===== config.mk =====
export PLATFORM = ihp-sg13g2
export DESIGN_NAME = dma_ch_arb
export DESIGN_NICKNAME = d
export VERILOG_FILES = /design/src/rtl/dma_ch_arb.sv
export SDC_FILE = /design/constraint.sdc
export NUM_CORES = 1
export LEC_CHECK = 0
export BUFFER_PORTS_ARGS = -buffer_cell sg13g2_buf_2
export CORE_MARGIN = 18
export CORE_UTILIZATION = 58
export DETAILED_ROUTE_END_ITERATION = 6
export PLACE_DENSITY = 0.8
export SKIP_CTS_REPAIR_TIMING = 1
export SLEW_MARGIN = 20
export SYNTH_ARGS = -nofsm -noshare
export SYNTH_HDL_FRONTEND = slang
export SYNTH_SLANG_ARGS = --single-unit

===== constraint.sdc =====
create_clock -name clk -period 3.01 [get_ports clk]
set_clock_uncertainty 0.05 [all_clocks]
set_input_delay 0.602 -clock clk [delete_from_list [all_inputs] [get_ports clk]]
set_output_delay 0.602 -clock clk [all_outputs]
set_load 0.02 [all_outputs]

===== src/rtl/dma_ch_arb.sv =====
// Four-channel DMA grant arbiter: highest {req, effective priority} wins (lowest index on ties),
// aged channels are escalated to all-ones, and the grant stays locked until the engine signals done.
module dma_ch_arb #(
    parameter int unsigned DW     = 8,
    parameter int unsigned AGE_W  = 4,
    parameter int unsigned AGE_TH = 15
) (
    input  logic          clk,
    input  logic          rst_n,
    input  logic [3:0]    req,
    input  logic [DW-1:0] pri0,
    input  logic [DW-1:0] pri1,
    input  logic [DW-1:0] pri2,
    input  logic [DW-1:0] pri3,
    output logic          grant_valid,
    input  logic          grant_ready,
    output logic [1:0]    grant_id,
    output logic [DW-1:0] grant_pri,
    output logic          busy,
    input  logic          done
);

    localparam logic [AGE_W-1:0] AgeMax = AGE_TH[AGE_W-1:0];

    typedef enum logic [1:0] {StIdle, StOffer, StBusy} state_e;

    state_e           state;
    logic [DW-1:0]    pri_arr [4];
    logic [DW-1:0]    eff     [4];
    logic [DW:0]      key     [4];
    logic [AGE_W-1:0] age_q   [4];
    logic [1:0]       w01, w23, win;

    assign pri_arr[0] = pri0;
    assign pri_arr[1] = pri1;
    assign pri_arr[2] = pri2;
    assign pri_arr[3] = pri3;

    // The req bit sits above the priority so a non-requester can never win.
    always_comb begin
        for (int i = 0; i < 4; i++) begin
            eff[i] = (age_q[i] == AgeMax) ? '1 : pri_arr[i];
            key[i] = {req[i], eff[i]};
        end
    end

    // >= at every node resolves equal keys toward the lower index.
    always_comb begin
        w01 = (key[0] >= key[1]) ? 2'd0 : 2'd1;
        w23 = (key[2] >= key[3]) ? 2'd2 : 2'd3;
        win = (key[w01] >= key[w23]) ? w01 : w23;
    end

    always_ff @(posedge clk or negedge rst_n) begin
        if (!rst_n) begin
            state       <= StIdle;
            grant_valid <= 1'b0;
            busy        <= 1'b0;
            grant_id    <= 2'd0;
            grant_pri   <= '0;
            for (int i = 0; i < 4; i++) begin
                age_q[i] <= '0;
            end
        end else begin
            unique case (state)
                StIdle: begin
                    if (|req) begin
                        grant_id    <= win;
                        grant_pri   <= eff[win];
                        grant_valid <= 1'b1;
                        state       <= StOffer;
                    end
                end
                StOffer: begin
                    if (grant_ready) begin
                        grant_valid <= 1'b0;
                        busy        <= 1'b1;
                        state       <= StBusy;
                    end
                end
                StBusy: begin
                    if (done) begin
                        busy  <= 1'b0;
                        state <= StIdle;
                    end
                end
                default: state <= StIdle;
            endcase

            // A requester in IDLE always causes a decision, so IDLE+req marks the decision edge.
            for (int i = 0; i < 4; i++) begin
                if (!req[i] || (state == StIdle && win == i[1:0])) begin
                    age_q[i] <= '0;
                end else if (state == StIdle && age_q[i] != AgeMax) begin
                    age_q[i] <= age_q[i] + 1'b1;
                end
            end
        end
    end

endmodule


* After elaboration in Yosys (flattened, before gate mapping)
Cells that the tools add are included.
** Storage, ports and cells
- Input port bits :: 40
- Flip-flop bits (word level) :: 30
- Output and inout port bits :: 12
- Word-level logic and storage cells :: 101
** Operators by class
- Reduce and logical (&&, ||, !) cells :: 29
- Bitwise logic cells :: 3
- Equal/unequal tests :: 16
- Add/sub/neg operators :: 4
- Muxes and demuxes :: 34
- $lt $le $gt $ge :: 6
** Operators by type and width (count)
- 2-to-1 mux 8 bit :: 6
- binary-select mux 9 bit (select 2 bit) :: 2
- 2-to-1 mux 9 bit :: 4
- 2-to-1 mux 4 bit :: 8
- >= comparator 9 bit :: 3
- adder 4 x 1 -> 4 bit, second input constant :: 4
- binary-select mux 8 bit (select 2 bit) :: 1
- == test 4 bit, second input constant :: 4
- != test 4 bit, second input constant :: 4
- nonzero test 2 bit :: 6
- >= comparator 3 bit, second input constant :: 3
- AND reduction 3 bit :: 3
- logical AND 1 bit :: 8
- 2-to-1 mux 2 bit :: 4
- == test 2 bit, second input constant :: 3
- 2-to-1 mux 1 bit :: 6
- != test 2 bit, second input constant :: 3
- inverter 2 -> 3 bit :: 2
- one-hot mux 2 bit (3 select lines) :: 1
- == test 2 x 1 -> 1 bit, second input constant :: 2
- logical NOT 1 bit :: 4
- logical NOT 2 bit :: 2
- logical OR 1 bit :: 4
- one-hot mux 1 bit (2 select lines) :: 2
- 3 further kinds :: 3

* Logic depth before layout (Yosys ltp)
Gate-level depths: netlist (run 1).
- Word-level depth :: 14
- Gate-level depth with buffers :: 16
- Gate-level depth less buffers :: 12

* Worst setup path before layout (run 1)
Ideal clock, no wire load.
- Kind :: input port to flip-flop
- Start :: in pri1[6]
- End :: reg grant_pri[3]
- Setup slack :: 602 ps
- Path buffers :: 2
- Data required time :: 2834 ps
- Library setup time :: 126 ps
- Stages on the path :: 14
- Arrival :: 2231 ps
- Path through :: nor2b_1 o21ai_1 nand3_1 a221oi_1 nor2_1 nor2_2 mux2_2 nor2b_1 a21o_1 a221oi_1 buf_4 buf_16 or3_1 nand3_1
** On the way
- Cells in the longest elaborated chain, start to end :: 13
- Elaborated cells on any way between the ends :: 16
- Classes of those cells :: order compare (2); mux (12); bitwise (2)
** Ends and longest elaborated chain
- start, declared :: RTL line 12 : input logic [DW-1:0] pri1,
- 2-to-1 mux 8 bit (*) :: RTL line 42 : eff[i] = (age_q[i] == AgeMax) ? '1 : pri_arr[i];
- >= comparator 9 bit :: RTL line 49 : w01 = (key[0] >= key[1]) ? 2'd0 : 2'd1;
- 2-to-1 mux 1 bit :: RTL line 49
- inverter 1 -> 3 bit (not written as such) :: RTL line 51 : win = (key[w01] >= key[w23]) ? w01 : w23;
- binary-select mux 9 bit (select 2 bit) :: RTL line 51
- 2-to-1 mux 9 bit (not written as such) (2 in a row) :: RTL line 51
- >= comparator 9 bit :: RTL line 51
- 2-to-1 mux 2 bit (*) :: RTL line 51
- inverter 2 -> 3 bit (not written as such) (*) :: RTL line 69 : grant_pri <= eff[win];
- binary-select mux 8 bit (select 2 bit) (*) :: RTL line 69
- 2-to-1 mux 8 bit (not written as such) (*) (2 in a row) :: RTL line 69
- end signal, assigned :: RTL line 69
- end, declared :: RTL line 18 : output logic [DW-1:0] grant_pri,
Mark *: on every way between the ends. The rest lies on a longest branch, timed or not. The select of a mux whose other input is x is not followed.
A chain may end at the register's enable or synchronous reset.

* Worst setup path in the final report (run 1)
- Start :: reg age_q[10] (netlist name)
- End :: reg grant_pri[2]
** On the way
- Cells in the longest elaborated chain, start to end :: 14
- Elaborated cells on any way between the ends :: 17
- Classes of those cells :: order compare (2); eq/ne (1); mux (12); bitwise (2)
** Ends and longest elaborated chain
- start, declared :: RTL line 31 : logic [AGE_W-1:0] age_q [4];
- start signal, assigned by index :: RTL line 95 : age_q[i] <= age_q[i] + 1'b1;
- == test 4 bit (*) :: RTL line 42
- 2-to-1 mux 8 bit (*) :: RTL line 42
- >= comparator 9 bit :: RTL line 49
- 2-to-1 mux 1 bit :: RTL line 49
- inverter 1 -> 3 bit (not written as such) :: RTL line 51
- binary-select mux 9 bit (select 2 bit) :: RTL line 51
- 2-to-1 mux 9 bit (not written as such) (2 in a row) :: RTL line 51
- >= comparator 9 bit :: RTL line 51
- 2-to-1 mux 2 bit :: RTL line 51
- inverter 2 -> 3 bit (not written as such) :: RTL line 69
- binary-select mux 8 bit (select 2 bit) (*) :: RTL line 69
- 2-to-1 mux 8 bit (not written as such) (*) (2 in a row) :: RTL line 69
Marks and branches as above.

==> flow_summary.html, run 1 <==
<table>
<tr><th>Metric</th><th>Value</th></tr>
<tr><th colspan="2">Status</th></tr>
<tr><td>Status</td><td>completed</td></tr>
<tr><th colspan="2">STA</th></tr>
<tr><td>RSZ-0062 raised after global routing</td><td>false</td></tr>
<tr><td>Hold_ws</td><td>about 0.24 ns</td></tr>
<tr><td>Pins over their fanout limit</td><td>0</td></tr>
<tr><td>Final worst setup slack</td><td>roughly 0.24 ns</td></tr>
<tr><td>TNS Setup</td><td>0 ns</td></tr>
<tr><td>Normalized max-slew margin</td><td>between 80% and 90%</td></tr>
<tr><td>Number of endpoints failing setup at the final stage</td><td>0</td></tr>
<tr><td>Max-slew violation count</td><td>0</td></tr>
<tr><td>Final hold violations</td><td>0</td></tr>
<tr><td>Final clock period utilization by the worst path</td><td>between 90% and 100%</td></tr>
<tr><td>Worst-Margin Slew</td><td>~0.35 ns</td></tr>
<tr><td>Clock period minus worst slack</td><td>roughly 2.8 ns</td></tr>
<tr><td>Max frequency</td><td>approximately 0.36 GHz</td></tr>
<tr><th colspan="2">Logic synthesis</th></tr>
<tr><td>Top_reg_cell synth</td><td>sg13g2_dfrbpq_1</td></tr>
<tr><td>Synthesized area per cell</td><td>13.4 µm²</td></tr>
<tr><td>Post-Synthesis Net Count</td><td>380</td></tr>
<tr><td>Gate count after technology mapping</td><td>between 300 and 400</td></tr>
<tr><td>Yosys warning count</td><td>1</td></tr>
<tr><td>Share of the yosys chip area belonging to registers</td><td>32.2%</td></tr>
<tr><td>Largest cells by area after synthesis</td><td>sg13g2_dfrbpq_1 (32%), sg13g2_o21ai_1 (7.0%), sg13g2_nor2_1 (6.8%)</td></tr>
<tr><td>Most common library cells after synthesis</td><td>sg13g2_nor2_1 (43), sg13g2_o21ai_1 (35), sg13g2_nand2_1 (31)</td></tr>
<tr><td>Count leader, synth</td><td>sg13g2_nor2_1</td></tr>
<tr><td>Total standard cell area after synthesis</td><td>0.00456 mm²</td></tr>
<tr><td>#FFs+latches synth</td><td>30</td></tr>
<tr><td>Top cell type by total area after synthesis</td><td>sg13g2_dfrbpq_1</td></tr>
<tr><td>Fraction of synthesized cell area taken by the top area cell type</td><td>approximately a third</td></tr>
<tr><td>Number of distinct library cell variants in the gate-level netlist after synthesis</td><td>35</td></tr>
<tr><th colspan="2">Final layout</th></tr>
<tr><td>Share of post-route cells with drive strength above 1</td><td>around a fifth</td></tr>
<tr><td>End-of-flow core utilization</td><td>65.9%</td></tr>
<tr><td>Antenna diode count</td><td>0</td></tr>
<tr><td>Layout area overhead</td><td>10.9%</td></tr>
<tr><td>Fin nets</td><td>about 450</td></tr>
<tr><th colspan="2">Flow run</th></tr>
<tr><td>Count of max-cap constraint violations</td><td>0</td></tr>
<tr><th colspan="2">Routing</th></tr>
<tr><td>WL final</td><td>9.39 mm</td></tr>
<tr><td>Via count normalized by instance count</td><td>between 6 and 7</td></tr>
<tr><td>First-pass iteration count of the detailed router</td><td>4</td></tr>
<tr><td>Total Metal3 wirelength after detailed routing</td><td>between 4 and 5 mm</td></tr>
<tr><td>Wl on Metal2</td><td>4.68 mm</td></tr>
<tr><td>Metal4 wire length</td><td>423 µm</td></tr>
<tr><td>Via Count</td><td>2647</td></tr>
<tr><td>Residual DRC count</td><td>0</td></tr>
<tr><td>Average wire per cell in the routed design</td><td>~23 µm</td></tr>
<tr><td>Initial detailed-routing violation count</td><td>between 150 and 200</td></tr>
<tr><td>DRT antenna net count</td><td>0</td></tr>
<tr><th colspan="2">Floorplanning</th></tr>
<tr><td>DIE AREA</td><td>about 0.016 mm²</td></tr>
<tr><td>Die Span Y</td><td>~120 µm</td></tr>
<tr><td>Width of the die</td><td>125 µm</td></tr>
<tr><td>Top-level port count</td><td>52</td></tr>
<tr><td>Floorplan row count</td><td>23</td></tr>
<tr><td>Standard cell core area</td><td>between 0.007 and 0.008 mm²</td></tr>
<tr><td>Starting Density</td><td>between 50% and 60%</td></tr>
<tr><td>Number of well taps</td><td>0</td></tr>
<tr><th colspan="2">Global routing</th></tr>
<tr><td>Number of global-route vias before repair</td><td>roughly 2600</td></tr>
<tr><td>Wire length of the first global-routing pass</td><td>roughly 15 mm</td></tr>
<tr><td>Final global-route overflow total</td><td>0</td></tr>
<tr><td>GRT Overall Usage</td><td>8.55%</td></tr>
<tr><td>Maximum number of pins on one net before global-route repair</td><td>9</td></tr>
<tr><td>Initial antenna violation count</td><td>0</td></tr>
<tr><th colspan="2">Clocking</th></tr>
<tr><td>Clock tree from TritonCTS</td><td>done</td></tr>
<tr><td>Max H-tree Level</td><td>3</td></tr>
<tr><td>Maximum buffer depth of the clock tree</td><td>2</td></tr>
<tr><td>Clk slew on worst S/H paths</td><td>0.04 ns</td></tr>
<tr><td>Clock root buffer</td><td>sg13g2_buf_4</td></tr>
<tr><td>Clock buffer count from CTS</td><td>9</td></tr>
<tr><td>Clock insertion delay at the later pin of the skew report</td><td>0.23 ns</td></tr>
<tr><td>Clock sinks</td><td>30</td></tr>
<tr><th colspan="2">Placement</th></tr>
<tr><td>Half-perimeter wire length after detailed placement</td><td>roughly 7.7 mm</td></tr>
<tr><td>Final weighted congestion in routability-driven placement</td><td>0.511</td></tr>
<tr><td>Post-placement worst setup slack</td><td>between 0.1 and 0.15 ns</td></tr>
<tr><td>Number of input and output port buffers inserted</td><td>between 50 and 60</td></tr>
<tr><th colspan="2">Pwr</th></tr>
<tr><td>Sum of internal, switching and leakage power</td><td>about 1500 µW</td></tr>
<tr><td>Static Leakage</td><td>approximately 0.18 µW</td></tr>
<tr><td>Power per unit of standard cell area</td><td>slightly below 300 mW/mm²</td></tr>
<tr><td>Peak supply drop</td><td>2.96 mV</td></tr>
<tr><th colspan="2">Critical path</th></tr>
<tr><td>Critical path arrival</td><td>2.81 ns</td></tr>
<tr><td>Type of the worst setup path</td><td>reg2reg</td></tr>
<tr><td>Startpoint kind of the worst setup timing path</td><td>flip-flop</td></tr>
<tr><td>Maximum fanout count along the critical path</td><td>8</td></tr>
<tr><td>CP Capture Type</td><td>flip-flop</td></tr>
<tr><td>CP Data Required Time</td><td>slightly above 3 ns</td></tr>
<tr><th colspan="2">Worst hold path</th></tr>
<tr><td>Worst hold path class</td><td>reg2reg</td></tr>
</table>
worst max-delay path, stage by stage, from the launching register on:
cell,delay (ns)
sg13g2_dfrbpq_1,0.22
sg13g2_and4_1,0.29
sg13g2_buf_1,0.19
sg13g2_a21oi_1,0.06
sg13g2_a221oi_1,0.17
sg13g2_a22oi_1,0.11
sg13g2_o21ai_1,0.20
sg13g2_nor2_2,0.16
sg13g2_buf_1,0.12
sg13g2_mux2_2,0.17
sg13g2_nand2_1,0.08
sg13g2_and4_1,0.09
sg13g2_a221oi_1,0.17
sg13g2_buf_1,0.17
sg13g2_buf_1,0.18
sg13g2_or3_2,0.13
sg13g2_nand3_1,0.07
logic make-up after synthesis:
group / after synthesis / synth area share (%)
AOI/OAI and AO/OA: 80 / 18.0
and+or+nand+nor: 179 / 35.7
DFF: 30 / 32.2
buffers and inverters: 37 / 8.31
muxes: 12 / 5.13
xor gates and xnor gates: 2 / 0.636
per-stage QoR:
stage / instances / instance area, µm²
floorplan: 340 / 4560
global placement: 396 / 4920
detailed placement: 396 / 4920
CTS: 407 / 5060
global route: 407 / 5060
finish: 407 / 5060
state kept, by name (all words and copies together), names as in the netlist:
| signal | count |
|---|---|
| age_q | 16 |
| busy | 1 |
| grant_id | 2 |
| grant_pri | 8 |
| grant_valid | 1 |
| state | 2 |
layout by cell type (no fill, tap or decap):
master,count
sg13g2_buf_2,53
sg13g2_nor2_1,43
sg13g2_o21ai_1,35
sg13g2_nand2_1,31
sg13g2_dfrbpq_1,30
sg13g2_inv_1,22
sg13g2_a21oi_1,21
sg13g2_nand3_1,20
sg13g2_buf_1,20
sg13g2_and2_1,14
sg13g2_nand2b_1,13
sg13g2_a221oi_1,12
sg13g2_mux2_2,9
sg13g2_buf_4,9
sg13g2_nor3_1,8
sg13g2_or2_1,8
sg13g2_nand4_1,7
sg13g2_a22oi_1,7
sg13g2_nor4_1,7
sg13g2_nor2b_1,6
sg13g2_a21o_1,5
sg13g2_or4_2,5
sg13g2_and4_1,4
sg13g2_mux2_1,3
sg13g2_or3_2,3
sg13g2_nor2_2,2
sg13g2_or3_1,2
sg13g2_nand3b_1,2
sg13g2_and3_1,2
sg13g2_xnor2_1,1
sg13g2_or2_2,1
sg13g2_nor4_2,1
sg13g2_xor2_1,1
cell type report:
cell class                      count  area, µm²
Inverter                           20        109
Timing Repair Buffer               73        626
Multi-Input combinational cell    273       2710
Clock inverter                      2       10.9
Clock buffer                        9        131
Sequential cell                    30       1470
Fill cell                         438       2620
worst paths after layout:
check | from | endpoint | slack, ns | depth (start not counted)
min in group asynchronous | rst_n | age_q[5] | 0.54 | 1
max | age_q[10] | grant_pri[2] | 0.24 | 16
min | grant_id[1] | grant_id[1] | 0.24 | 2
min reg2reg | grant_id[1] | grant_id[1] | 0.24 | 2
max reg2reg | age_q[10] | grant_pri[2] | 0.24 | 16
max in group asynchronous | rst_n | grant_pri[4] | 1.84 | 3
power breakdown:
part	total [µW]	internal, µW	switching [µW]
combinational	520	212	308
clock	208	111	96.9
sequential	779	721	58.3
total	1510	1040	464
layer usage:
layer,part of all wire (%),vias to the layer above,track usage (%)
Metal1,-,1356,-
Metal2,50,1201,22.3
Metal3,46,90,13.0
Metal4,4.5,0,0
Metal5,0,-,0
(Power assumes the default switching activity.)
==> inputs of run 2 (changes only) <==
Settings changed: REMOVE_ABC_BUFFERS set to 1, SKIP_CTS_REPAIR_TIMING 1 to unset.
==> run 2 against run 1 <==
Critical path depth is 3 higher. Fmax is 0.65% higher. Cell count is 0.74% higher. Wire length is 4.2% higher. Sequential power hardly changed. Clock power is 4% higher. Design area is 0.39% higher. Register-to-register slack better by 0.02 ns. Global-route usage is 0.24 points higher. Clock-buffer cell count stayed put. Total power is 0.92% higher. Sequential share of layout area is 0.11 points lower.
==> flow_summary.html, run 2 (same netlist as run 1, synthesis figures left out) <==
<table>
<tr><th>Metric</th><th>Value</th></tr>
<tr><th colspan="2">Status</th></tr>
<tr><td>Status</td><td>completed</td></tr>
<tr><th colspan="2">Critical path</th></tr>
<tr><td>Maximum fanout count along the critical path</td><td>7 (-1)</td></tr>
<tr><td>Most numerous cell on the critical path</td><td>sg13g2_buf_1</td></tr>
<tr><td>Type of the worst setup path</td><td>reg2reg</td></tr>
<tr><td>Cells along the critical path</td><td>and4_1 &gt; buf_1 &gt; buf_1 &gt; nor3_1 &gt; a221oi_1 &gt; a22oi_1 &gt; o21ai_1 &gt; buf_2 &gt; nor2_2 &gt; buf_1 &gt; mux2_2 &gt; nand2_1 &gt; and4_1 &gt; a221oi_1 &gt; buf_1 &gt; buf_1 &gt; buf_1 &gt; o21ai_1 &gt; nand3_1</td></tr>
<tr><td>Startpoint kind of the worst setup timing path</td><td>flip-flop</td></tr>
<tr><td>Largest stage delay on the critical path</td><td>0.27 ns (-0.02 ns)</td></tr>
<tr><td>Critical path arrival</td><td>2.80 ns (about the same)</td></tr>
<tr><td>Max stage delay cell, worst path</td><td>sg13g2_and4_1</td></tr>
<tr><td>CP Capture Type</td><td>flip-flop</td></tr>
<tr><td>CP Data Required Time</td><td>3.06 ns (about the same)</td></tr>
<tr><th colspan="2">STA</th></tr>
<tr><td>Final hold violations</td><td>0 (unchanged)</td></tr>
<tr><td>Max-slew violation count</td><td>0 (unchanged)</td></tr>
<tr><td>Clock period minus worst slack</td><td>2.75 ns (-0.0179 ns)</td></tr>
<tr><td>Number of endpoints failing setup at the final stage</td><td>0 (unchanged)</td></tr>
<tr><td>RSZ-0062 raised after global routing</td><td>false</td></tr>
<tr><td>Normalized max-slew margin</td><td>87.6% (+1.4 points)</td></tr>
<tr><td>Final worst setup slack</td><td>0.262 ns (+0.0179 ns)</td></tr>
<tr><td>Hold_ws</td><td>0.246 ns (+0.00449 ns)</td></tr>
<tr><td>Max frequency</td><td>0.364 GHz (+0.65%)</td></tr>
<tr><td>TNS Setup</td><td>0 ns (unchanged)</td></tr>
<tr><td>Worst-Margin Slew</td><td>0.311 ns (-0.0349 ns)</td></tr>
<tr><td>Pins over their fanout limit</td><td>0 (unchanged)</td></tr>
<tr><td>Final clock period utilization by the worst path</td><td>91.3% (-0.59 points)</td></tr>
<tr><th colspan="2">Global routing</th></tr>
<tr><td>GRT Metal2 Usage</td><td>23.6% (+1.2 points)</td></tr>
<tr><td>GRT Metal4 Usage</td><td>0% (unchanged)</td></tr>
<tr><td>Number of global-route vias before repair</td><td>2582 (+0.16%)</td></tr>
<tr><td>Final global-route overflow total</td><td>0 (unchanged)</td></tr>
<tr><td>GRT Overall Usage</td><td>8.79% (+0.24 points)</td></tr>
<tr><td>Maximum number of pins on one net before global-route repair</td><td>9 (unchanged)</td></tr>
<tr><td>GRT Metal3 Usage</td><td>12.9% (-0.091 points)</td></tr>
<tr><td>Initial antenna violation count</td><td>0 (unchanged)</td></tr>
<tr><td>Wire length of the first global-routing pass</td><td>15.6 mm (+2.7%)</td></tr>
<tr><td>Most utilized layer in the global route result</td><td>Metal2</td></tr>
<tr><th colspan="2">Routing</th></tr>
<tr><td>Wl on Metal2</td><td>5.23 mm (+12%)</td></tr>
<tr><td>Via count normalized by instance count</td><td>6.63 (+1.9%)</td></tr>
<tr><td>Total Metal3 wirelength after detailed routing</td><td>4.10 mm (-4.5%)</td></tr>
<tr><td>First-pass iteration count of the detailed router</td><td>5 (+1)</td></tr>
<tr><td>Residual DRC count</td><td>0 (unchanged)</td></tr>
<tr><td>DRT antenna net count</td><td>0 (unchanged)</td></tr>
<tr><td>Metal4 wire length</td><td>451 µm (+6.6%)</td></tr>
<tr><td>Initial detailed-routing violation count</td><td>194 (+25%)</td></tr>
<tr><td>Via Count</td><td>2717 (+2.6%)</td></tr>
<tr><td>WL final</td><td>9.79 mm (+4.2%)</td></tr>
<tr><td>Average wire per cell in the routed design</td><td>23.9 µm (+3.4%)</td></tr>
<tr><th colspan="2">Clocking</th></tr>
<tr><td>CTS hold repair buffers</td><td>0</td></tr>
<tr><td>Post CTS Setup Buffer Count</td><td>0</td></tr>
<tr><td>Max H-tree Level</td><td>3 (unchanged)</td></tr>
<tr><td>Clock root buffer</td><td>sg13g2_buf_4</td></tr>
<tr><td>Clk slew on worst S/H paths</td><td>0.04 ns (about the same)</td></tr>
<tr><td>Maximum buffer depth of the clock tree</td><td>2 (unchanged)</td></tr>
<tr><td>Clock insertion delay at the later pin of the skew report</td><td>0.22 ns (about the same)</td></tr>
<tr><td>Clock sinks</td><td>30 (unchanged)</td></tr>
<tr><td>Quantity of gates resized following cts</td><td>0</td></tr>
<tr><td>Clock tree from TritonCTS</td><td>done</td></tr>
<tr><td>Clock buffer count from CTS</td><td>9 (unchanged)</td></tr>
<tr><th colspan="2">Final layout</th></tr>
<tr><td>Top flop regs</td><td>age_q (16), grant_pri (8)</td></tr>
<tr><td>Antenna diode count</td><td>0 (unchanged)</td></tr>
<tr><td>Commonest cells after routing, fill and taps aside</td><td>sg13g2_buf_2 (52), sg13g2_nor2_1 (43), sg13g2_o21ai_1 (35), sg13g2_nand2_1 (31), sg13g2_dfrbpq_1 (30)</td></tr>
<tr><td>Area of all placed cells without fillers</td><td>0.00508 mm² (+0.39%)</td></tr>
<tr><td>Max reg flops</td><td>16 (unchanged)</td></tr>
<tr><td>Share of post-route cells with drive strength above 1</td><td>20.0% (-0.39 points)</td></tr>
<tr><td>Fin nets</td><td>450 (+0.67%)</td></tr>
<tr><td>Leading cell type in the layout, fill and taps excluded</td><td>sg13g2_buf_2</td></tr>
<tr><td>Layout area overhead</td><td>11.3%</td></tr>
<tr><td>Largest Register</td><td>age_q</td></tr>
<tr><th colspan="2">Floorplanning</th></tr>
<tr><td>DIE AREA</td><td>0.0156 mm² (unchanged)</td></tr>
<tr><td>Starting Density</td><td>59.4% (unchanged)</td></tr>
<tr><td>Width of the die</td><td>125 µm (unchanged)</td></tr>
<tr><td>Floorplan row count</td><td>23 (unchanged)</td></tr>
<tr><td>Top-level port count</td><td>52 (unchanged)</td></tr>
<tr><td>Die Span Y</td><td>125 µm (unchanged)</td></tr>
<tr><td>Standard cell core area</td><td>0.00768 mm² (unchanged)</td></tr>
<tr><td>Number of well taps</td><td>0 (unchanged)</td></tr>
<tr><th colspan="2">Pwr</th></tr>
<tr><td>Sum of internal, switching and leakage power</td><td>1520 µW (+0.92%)</td></tr>
<tr><td>Part of the total power dissipated in sequential elements</td><td>51.2% (-0.5 points)</td></tr>
<tr><td>Peak supply drop</td><td>2.75 mV (-7.2%)</td></tr>
<tr><td>Power per unit of standard cell area</td><td>300 mW/mm² (+0.53%)</td></tr>
<tr><td>Net switching share of the total power</td><td>31.3% (+0.59 points)</td></tr>
<tr><td>Net switching power of the design</td><td>477 µW (+2.8%)</td></tr>
<tr><td>Clock power share</td><td>14.3% (+0.5 points)</td></tr>
<tr><td>Static Leakage</td><td>0.183 µW (about the same)</td></tr>
<tr><td>Cell internal pwr</td><td>1040 µW (about the same)</td></tr>
<tr><td>Logic gate share of total power</td><td>34.6% (about the same)</td></tr>
<tr><th colspan="2">Flow run</th></tr>
<tr><td>Count of max-cap constraint violations</td><td>0 (unchanged)</td></tr>
<tr><th colspan="2">Placement</th></tr>
<tr><td>Final weighted congestion in routability-driven placement</td><td>0.538 (+5.3%)</td></tr>
<tr><td>Number of input and output port buffers inserted</td><td>51 (unchanged)</td></tr>
<tr><td>Half-perimeter wire length after detailed placement</td><td>7.84 mm (+2.4%)</td></tr>
<tr><td>Post-placement worst setup slack</td><td>0.141 ns (+0.0289 ns)</td></tr>
<tr><td>Post-Place Cell Area</td><td>0.00493 mm² (+0.22%)</td></tr>
<tr><th colspan="2">Worst hold path</th></tr>
<tr><td>Worst hold path class</td><td>reg2reg</td></tr>
</table>
==> run 2: cell count changes in the layout (fill, tap and decap cells not counted), sizes merged <==
cell / change
buf: +3
==> run 2: through the flow <==
| step | utilization, % | instances |
|---|---|---|
| finish | 66.2 | 410 |
| CTS | 66.0 | 409 |
| detailed placement | 64.2 | 398 |
| global placement | 64.2 | 398 |
| floorplan | - | 323 |
| global route | 66.2 | 410 |
==> run 2: worst paths after layout <==
kind / startpoint / endpoint / slack [ns] / depth (start not counted)
setup / recovery: age_q[10] / grant_pri[1] / 0.26 / 19
min in group asynchronous: rst_n / grant_pri[2] / 0.55 / 1
max in group asynchronous: rst_n / grant_pri[1] / 2.06 / 2
setup reg to reg: age_q[10] / grant_pri[1] / 0.26 / 19
hold reg to reg: grant_id[1] / grant_id[1] / 0.25 / 2
hold / removal: grant_id[1] / grant_id[1] / 0.25 / 2
==> run 2: layer usage <==
layer | part of all wire (%) | vias to the layer above
Metal5 | 0.041 | -
Metal4 | 4.6 | 2
Metal3 | 42 | 109
Metal2 | 53 | 1237
Metal1 | - | 1369
==> run 2: cell type report <==
| class | count | area (µm²) |
|---|---|---|
| inverters | 20 | 109 |
| multi-input cells | 273 | 2710 |
| clock buffers | 9 | 131 |
| clock inverters | 2 | 10.9 |
| fillers | 432 | 2600 |
| repair buffers | 76 | 646 |
| flip-flops and latches | 30 | 1470 |
==> run 2: power by group through the flow <==
| stage | clock (µW) | sequential (µW) | combinational [µW] |
|---|---|---|---|
| floorplan | 0 | 815 | 288 |
| global placement | 0 | 779 | 510 |
| detailed placement | 0 | 784 | 523 |
| CTS | 222 | 779 | 525 |
| global route | 242 | 790 | 584 |
| finish | 217 | 779 | 526 |
==> run 2: worst max-delay path: cells and delay by family (launching register included) <==
kind / cells / cell delay [ns]
multiplexers: 1 / 0.18
buffers and inverters: 7 / 1.04
AND/OR/NAND/NOR: 6 / 0.63
flip-flops: 1 / 0.22
AO/OA/AOI/OAI: 5 / 0.51
==> inputs of run 3 (changes only) <==
==> constraint.sdc (replaced) <==
create_clock -name clk -period 3.01 [get_ports clk]
set_clock_uncertainty 0.05 [all_clocks]
set_input_delay 0 -clock clk [delete_from_list [all_inputs] [get_ports clk]]
set_output_delay 0 -clock clk [all_outputs]
set_load 0.02 [all_outputs]
==> run 3 against run 2 <==
Utilization rose by 1.3 points. Critical path type unchanged. Total power decreased by 0.91%. Register-to-register slack worse by 0.11 ns. Sequential share of layout area fell by 0.56 points. Non-clock buffer count increased by 5. Worst hold slack worse by 0.075 ns. Via count down 0.81%. Sequential power about the same. Largest power group unchanged.
==> flow_summary.html, run 3 (same netlist as run 1, synthesis figures left out) <==
<table>
<tr><th>Metric</th><th>Value</th></tr>
<tr><th colspan="2">Status</th></tr>
<tr><td>Status</td><td>completed</td></tr>
<tr><th colspan="2">STA</th></tr>
<tr><td>Final hold violations</td><td>0 (unchanged)</td></tr>
<tr><td>Max-slew violation count</td><td>0 (unchanged)</td></tr>
<tr><td>Max frequency</td><td>0.349 GHz (-4.0%)</td></tr>
<tr><td>Number of endpoints failing setup at the final stage</td><td>0 (unchanged)</td></tr>
<tr><td>Worst-Margin Slew</td><td>0.327 ns (+0.0165 ns)</td></tr>
<tr><td>Clock period minus worst slack</td><td>2.86 ns (+0.115 ns)</td></tr>
<tr><td>Final worst setup slack</td><td>0.147 ns (-0.115 ns)</td></tr>
<tr><td>Pins over their fanout limit</td><td>0 (unchanged)</td></tr>
<tr><td>Normalized max-slew margin</td><td>87.0% (-0.66 points)</td></tr>
<tr><td>Final clock period utilization by the worst path</td><td>95.1% (+3.8 points)</td></tr>
<tr><th colspan="2">Pwr</th></tr>
<tr><td>Peak supply drop</td><td>6.39 mV (+130%)</td></tr>
<tr><td>Net switching share of the total power</td><td>30.5% (-0.81 points)</td></tr>
<tr><td>Clock power share</td><td>13.7% (-0.6 points)</td></tr>
<tr><td>Logic gate share of total power</td><td>34.9% (+0.3 points)</td></tr>
<tr><td>Cell internal pwr</td><td>1050 µW (+0.26%)</td></tr>
<tr><td>Power per unit of standard cell area</td><td>291 mW/mm² (-2.8%)</td></tr>
<tr><td>Static Leakage</td><td>0.180 µW (-1.6%)</td></tr>
<tr><td>Net switching power of the design</td><td>460 µW (-3.5%)</td></tr>
<tr><td>Sum of internal, switching and leakage power</td><td>1510 µW (-0.91%)</td></tr>
<tr><td>Part of the total power dissipated in sequential elements</td><td>51.4% (+0.2 points)</td></tr>
<tr><th colspan="2">Critical path</th></tr>
<tr><td>Maximum fanout count along the critical path</td><td>8 (+1)</td></tr>
<tr><td>CP Capture Type</td><td>flip-flop</td></tr>
<tr><td>CP Data Required Time</td><td>3.06 ns (about the same)</td></tr>
<tr><td>Largest stage delay on the critical path</td><td>0.28 ns (about the same)</td></tr>
<tr><td>Critical path arrival</td><td>2.91 ns (+0.11 ns)</td></tr>
<tr><td>Critical Path Stages</td><td>16 (-3)</td></tr>
<tr><td>Type of the worst setup path</td><td>reg2reg</td></tr>
<tr><td>CP top delay family</td><td>compound AO/OA/AOI/OAI gates</td></tr>
<tr><td>R2R depth</td><td>16 (-3)</td></tr>
<tr><td>Max stage delay cell, worst path</td><td>sg13g2_and4_1</td></tr>
<tr><td>Most numerous cell on the critical path</td><td>sg13g2_buf_1</td></tr>
<tr><td>Cells along the critical path</td><td>and4_1 &gt; buf_1 &gt; a21oi_1 &gt; a221oi_1 &gt; a22oi_1 &gt; o21ai_1 &gt; nor2_2 &gt; buf_1 &gt; mux2_2 &gt; nand2_1 &gt; a21o_1 &gt; a221oi_1 &gt; buf_2 &gt; buf_1 &gt; or3_2 &gt; nand3_1</td></tr>
<tr><td>Bufs and invs on worst path</td><td>4 (-3)</td></tr>
<tr><td>Startpoint kind of the worst setup timing path</td><td>flip-flop</td></tr>
<tr><th colspan="2">Final layout</th></tr>
<tr><td>Leading cell type in the layout, fill and taps excluded</td><td>sg13g2_buf_2</td></tr>
<tr><td>Share of post-route cells with drive strength above 1</td><td>19.8% (-0.24 points)</td></tr>
<tr><td>Footprint of the multi-input gates</td><td>0.00271 mm² (unchanged)</td></tr>
<tr><td>Commonest cells after routing, fill and taps aside</td><td>sg13g2_buf_2 (52), sg13g2_nor2_1 (43), sg13g2_o21ai_1 (35), sg13g2_nand2_1 (31), sg13g2_dfrbpq_1 (30)</td></tr>
<tr><td>Top flop regs</td><td>age_q (16), grant_pri (8)</td></tr>
<tr><td>Fin nets</td><td>455 (+1.1%)</td></tr>
<tr><td>Max reg flops</td><td>16 (unchanged)</td></tr>
<tr><td>Layout area overhead</td><td>13.5%</td></tr>
<tr><td>Filler Cells Inserted</td><td>420 (-2.8%)</td></tr>
<tr><td>Antenna diode count</td><td>0 (unchanged)</td></tr>
<tr><td>Largest Register</td><td>age_q</td></tr>
<tr><td>Register area</td><td>0.00147 mm² (unchanged)</td></tr>
<tr><th colspan="2">Floorplanning</th></tr>
<tr><td>Standard cell core area</td><td>0.00768 mm² (unchanged)</td></tr>
<tr><td>Number of well taps</td><td>0 (unchanged)</td></tr>
<tr><td>Die Span Y</td><td>125 µm (unchanged)</td></tr>
<tr><td>DIE AREA</td><td>0.0156 mm² (unchanged)</td></tr>
<tr><td>Width of the die</td><td>125 µm (unchanged)</td></tr>
<tr><td>Top-level port count</td><td>52 (unchanged)</td></tr>
<tr><td>Floorplan row count</td><td>23 (unchanged)</td></tr>
<tr><td>Starting Density</td><td>59.4% (unchanged)</td></tr>
<tr><th colspan="2">Routing</th></tr>
<tr><td>Via Count</td><td>2695 (-0.81%)</td></tr>
<tr><td>Metal4 wire length</td><td>412 µm (-8.6%)</td></tr>
<tr><td>Initial detailed-routing violation count</td><td>173 (-11%)</td></tr>
<tr><td>DRT antenna net count</td><td>0 (unchanged)</td></tr>
<tr><td>Wl on Metal2</td><td>5.21 mm (-0.40%)</td></tr>
<tr><td>First-pass iteration count of the detailed router</td><td>4 (-1)</td></tr>
<tr><td>Average wire per cell in the routed design</td><td>23.2 µm (-2.9%)</td></tr>
<tr><td>Total Metal3 wirelength after detailed routing</td><td>4.00 mm (-2.5%)</td></tr>
<tr><td>Via count normalized by instance count</td><td>6.49 (-2.0%)</td></tr>
<tr><td>Residual DRC count</td><td>0 (unchanged)</td></tr>
<tr><td>WL final</td><td>9.62 mm (-1.7%)</td></tr>
<tr><th colspan="2">Clocking</th></tr>
<tr><td>Clock insertion delay at the later pin of the skew report</td><td>0.22 ns (about the same)</td></tr>
<tr><td>Maximum buffer depth of the clock tree</td><td>2 (unchanged)</td></tr>
<tr><td>Clk slew on worst S/H paths</td><td>0.04 ns (about the same)</td></tr>
<tr><td>Clock tree from TritonCTS</td><td>done</td></tr>
<tr><td>Quantity of gates resized following cts</td><td>0 (unchanged)</td></tr>
<tr><td>Clock sinks</td><td>30 (unchanged)</td></tr>
<tr><td>Max H-tree Level</td><td>3 (unchanged)</td></tr>
<tr><td>Clock buffer count from CTS</td><td>9 (unchanged)</td></tr>
<tr><td>Clock root buffer</td><td>sg13g2_buf_4</td></tr>
<tr><th colspan="2">Worst hold path</th></tr>
<tr><td>Worst hold path class</td><td>in2reg</td></tr>
<tr><td>Hold path cells</td><td>6 (+4)</td></tr>
<tr><th colspan="2">Placement</th></tr>
<tr><td>Final weighted congestion in routability-driven placement</td><td>0.545 (+1.4%)</td></tr>
<tr><td>Half-perimeter wire length after detailed placement</td><td>7.78 mm (-0.85%)</td></tr>
<tr><td>Post-placement worst setup slack</td><td>0.242 ns (+0.101 ns)</td></tr>
<tr><td>Number of input and output port buffers inserted</td><td>51 (unchanged)</td></tr>
<tr><th colspan="2">Global routing</th></tr>
<tr><td>Number of global-route vias before repair</td><td>2523 (-2.3%)</td></tr>
<tr><td>Wire length of the first global-routing pass</td><td>15.1 mm (-3.4%)</td></tr>
<tr><td>Maximum number of pins on one net before global-route repair</td><td>9 (unchanged)</td></tr>
<tr><td>GRT Overall Usage</td><td>8.52% (-0.27 points)</td></tr>
<tr><td>Final global-route overflow total</td><td>0 (unchanged)</td></tr>
<tr><td>Initial antenna violation count</td><td>0 (unchanged)</td></tr>
<tr><th colspan="2">Flow run</th></tr>
<tr><td>Count of max-cap constraint violations</td><td>0 (unchanged)</td></tr>
</table>
run 3: cell types whose count changed in the layout (fill, tap and decap cells not counted), sizes merged:
cell / before / now
dlygate4sd3: 0 / 7
buf: 85 / 83
run 3: tightest hold or removal path: cells and delay by family:
family | cells | cell delay (ns)
multiplexers | 1 | 0.12
AO/OA/AOI/OAI | 1 | 0.04
buffers and inverters | 1 | 0.06
AND/OR/NAND/NOR | 3 | 0.17
run 3: final timing paths:
kind                              from           end  slack [ns]
max in group asynchronous        rst_n      state[0]        2.32
hold reg to reg            grant_id[1]   grant_id[1]        0.25
setup / recovery             age_q[10]  grant_pri[1]        0.15
setup reg to reg             age_q[10]  grant_pri[1]        0.15
hold / removal                 pri0[0]  grant_pri[0]        0.17
min in group asynchronous        rst_n  grant_pri[2]        0.31
run 3: cell type report:
type	count	area share, %
Clock buffer	9	2.52
Clock inverter	2	0.210
Inverter	20	2.10
Multi-Input combinational cell	273	52.4
Sequential cell	30	28.4
Timing Repair Buffer	81	14.4
run 3: power groups by stage:
| stage | clock [µW] | sequential [µW] | combinational [µW] |
|---|---|---|---|
| after floorplan | 0 | 815 | 288 |
| after global placement | 0 | 778 | 509 |
| after detailed placement | 0 | 782 | 519 |
| after CTS | 211 | 776 | 527 |
| after global routing | 229 | 786 | 585 |
| final | 206 | 776 | 526 |
run 3: routing by layer:
layer,share of wire [%],track usage (%),vias up
Metal4,4.3,0.0607,0
Metal1,-,-,1378
Metal3,42,12.3,86
Metal5,0,0,-
Metal2,54,23.1,1231
run 3: stage by stage:
step           cell area (µm²)  instances  TNS (ns)  hold WS, ns  util (%)
5_1_grt                   5180        415    -0.111        0.184      67.5
3_5_place_dp              4910        395         0        0.108      63.9
2_1_floorplan             4290        323         0       0.0312         -
6_report                  5180        415         0        0.171      67.5
3_3_place_gp              4910        395         0        0.110      63.9
4_1_cts                   5170        413         0        0.161      67.3
run 3: what timing repair did:
action | 4_1_cts | 5_1_grt
setup buffers | 0 | 2
hold buffers | 7 | 0
setup endpoints to repair | 0 | 6
hold endpoints to repair | 19 | 0
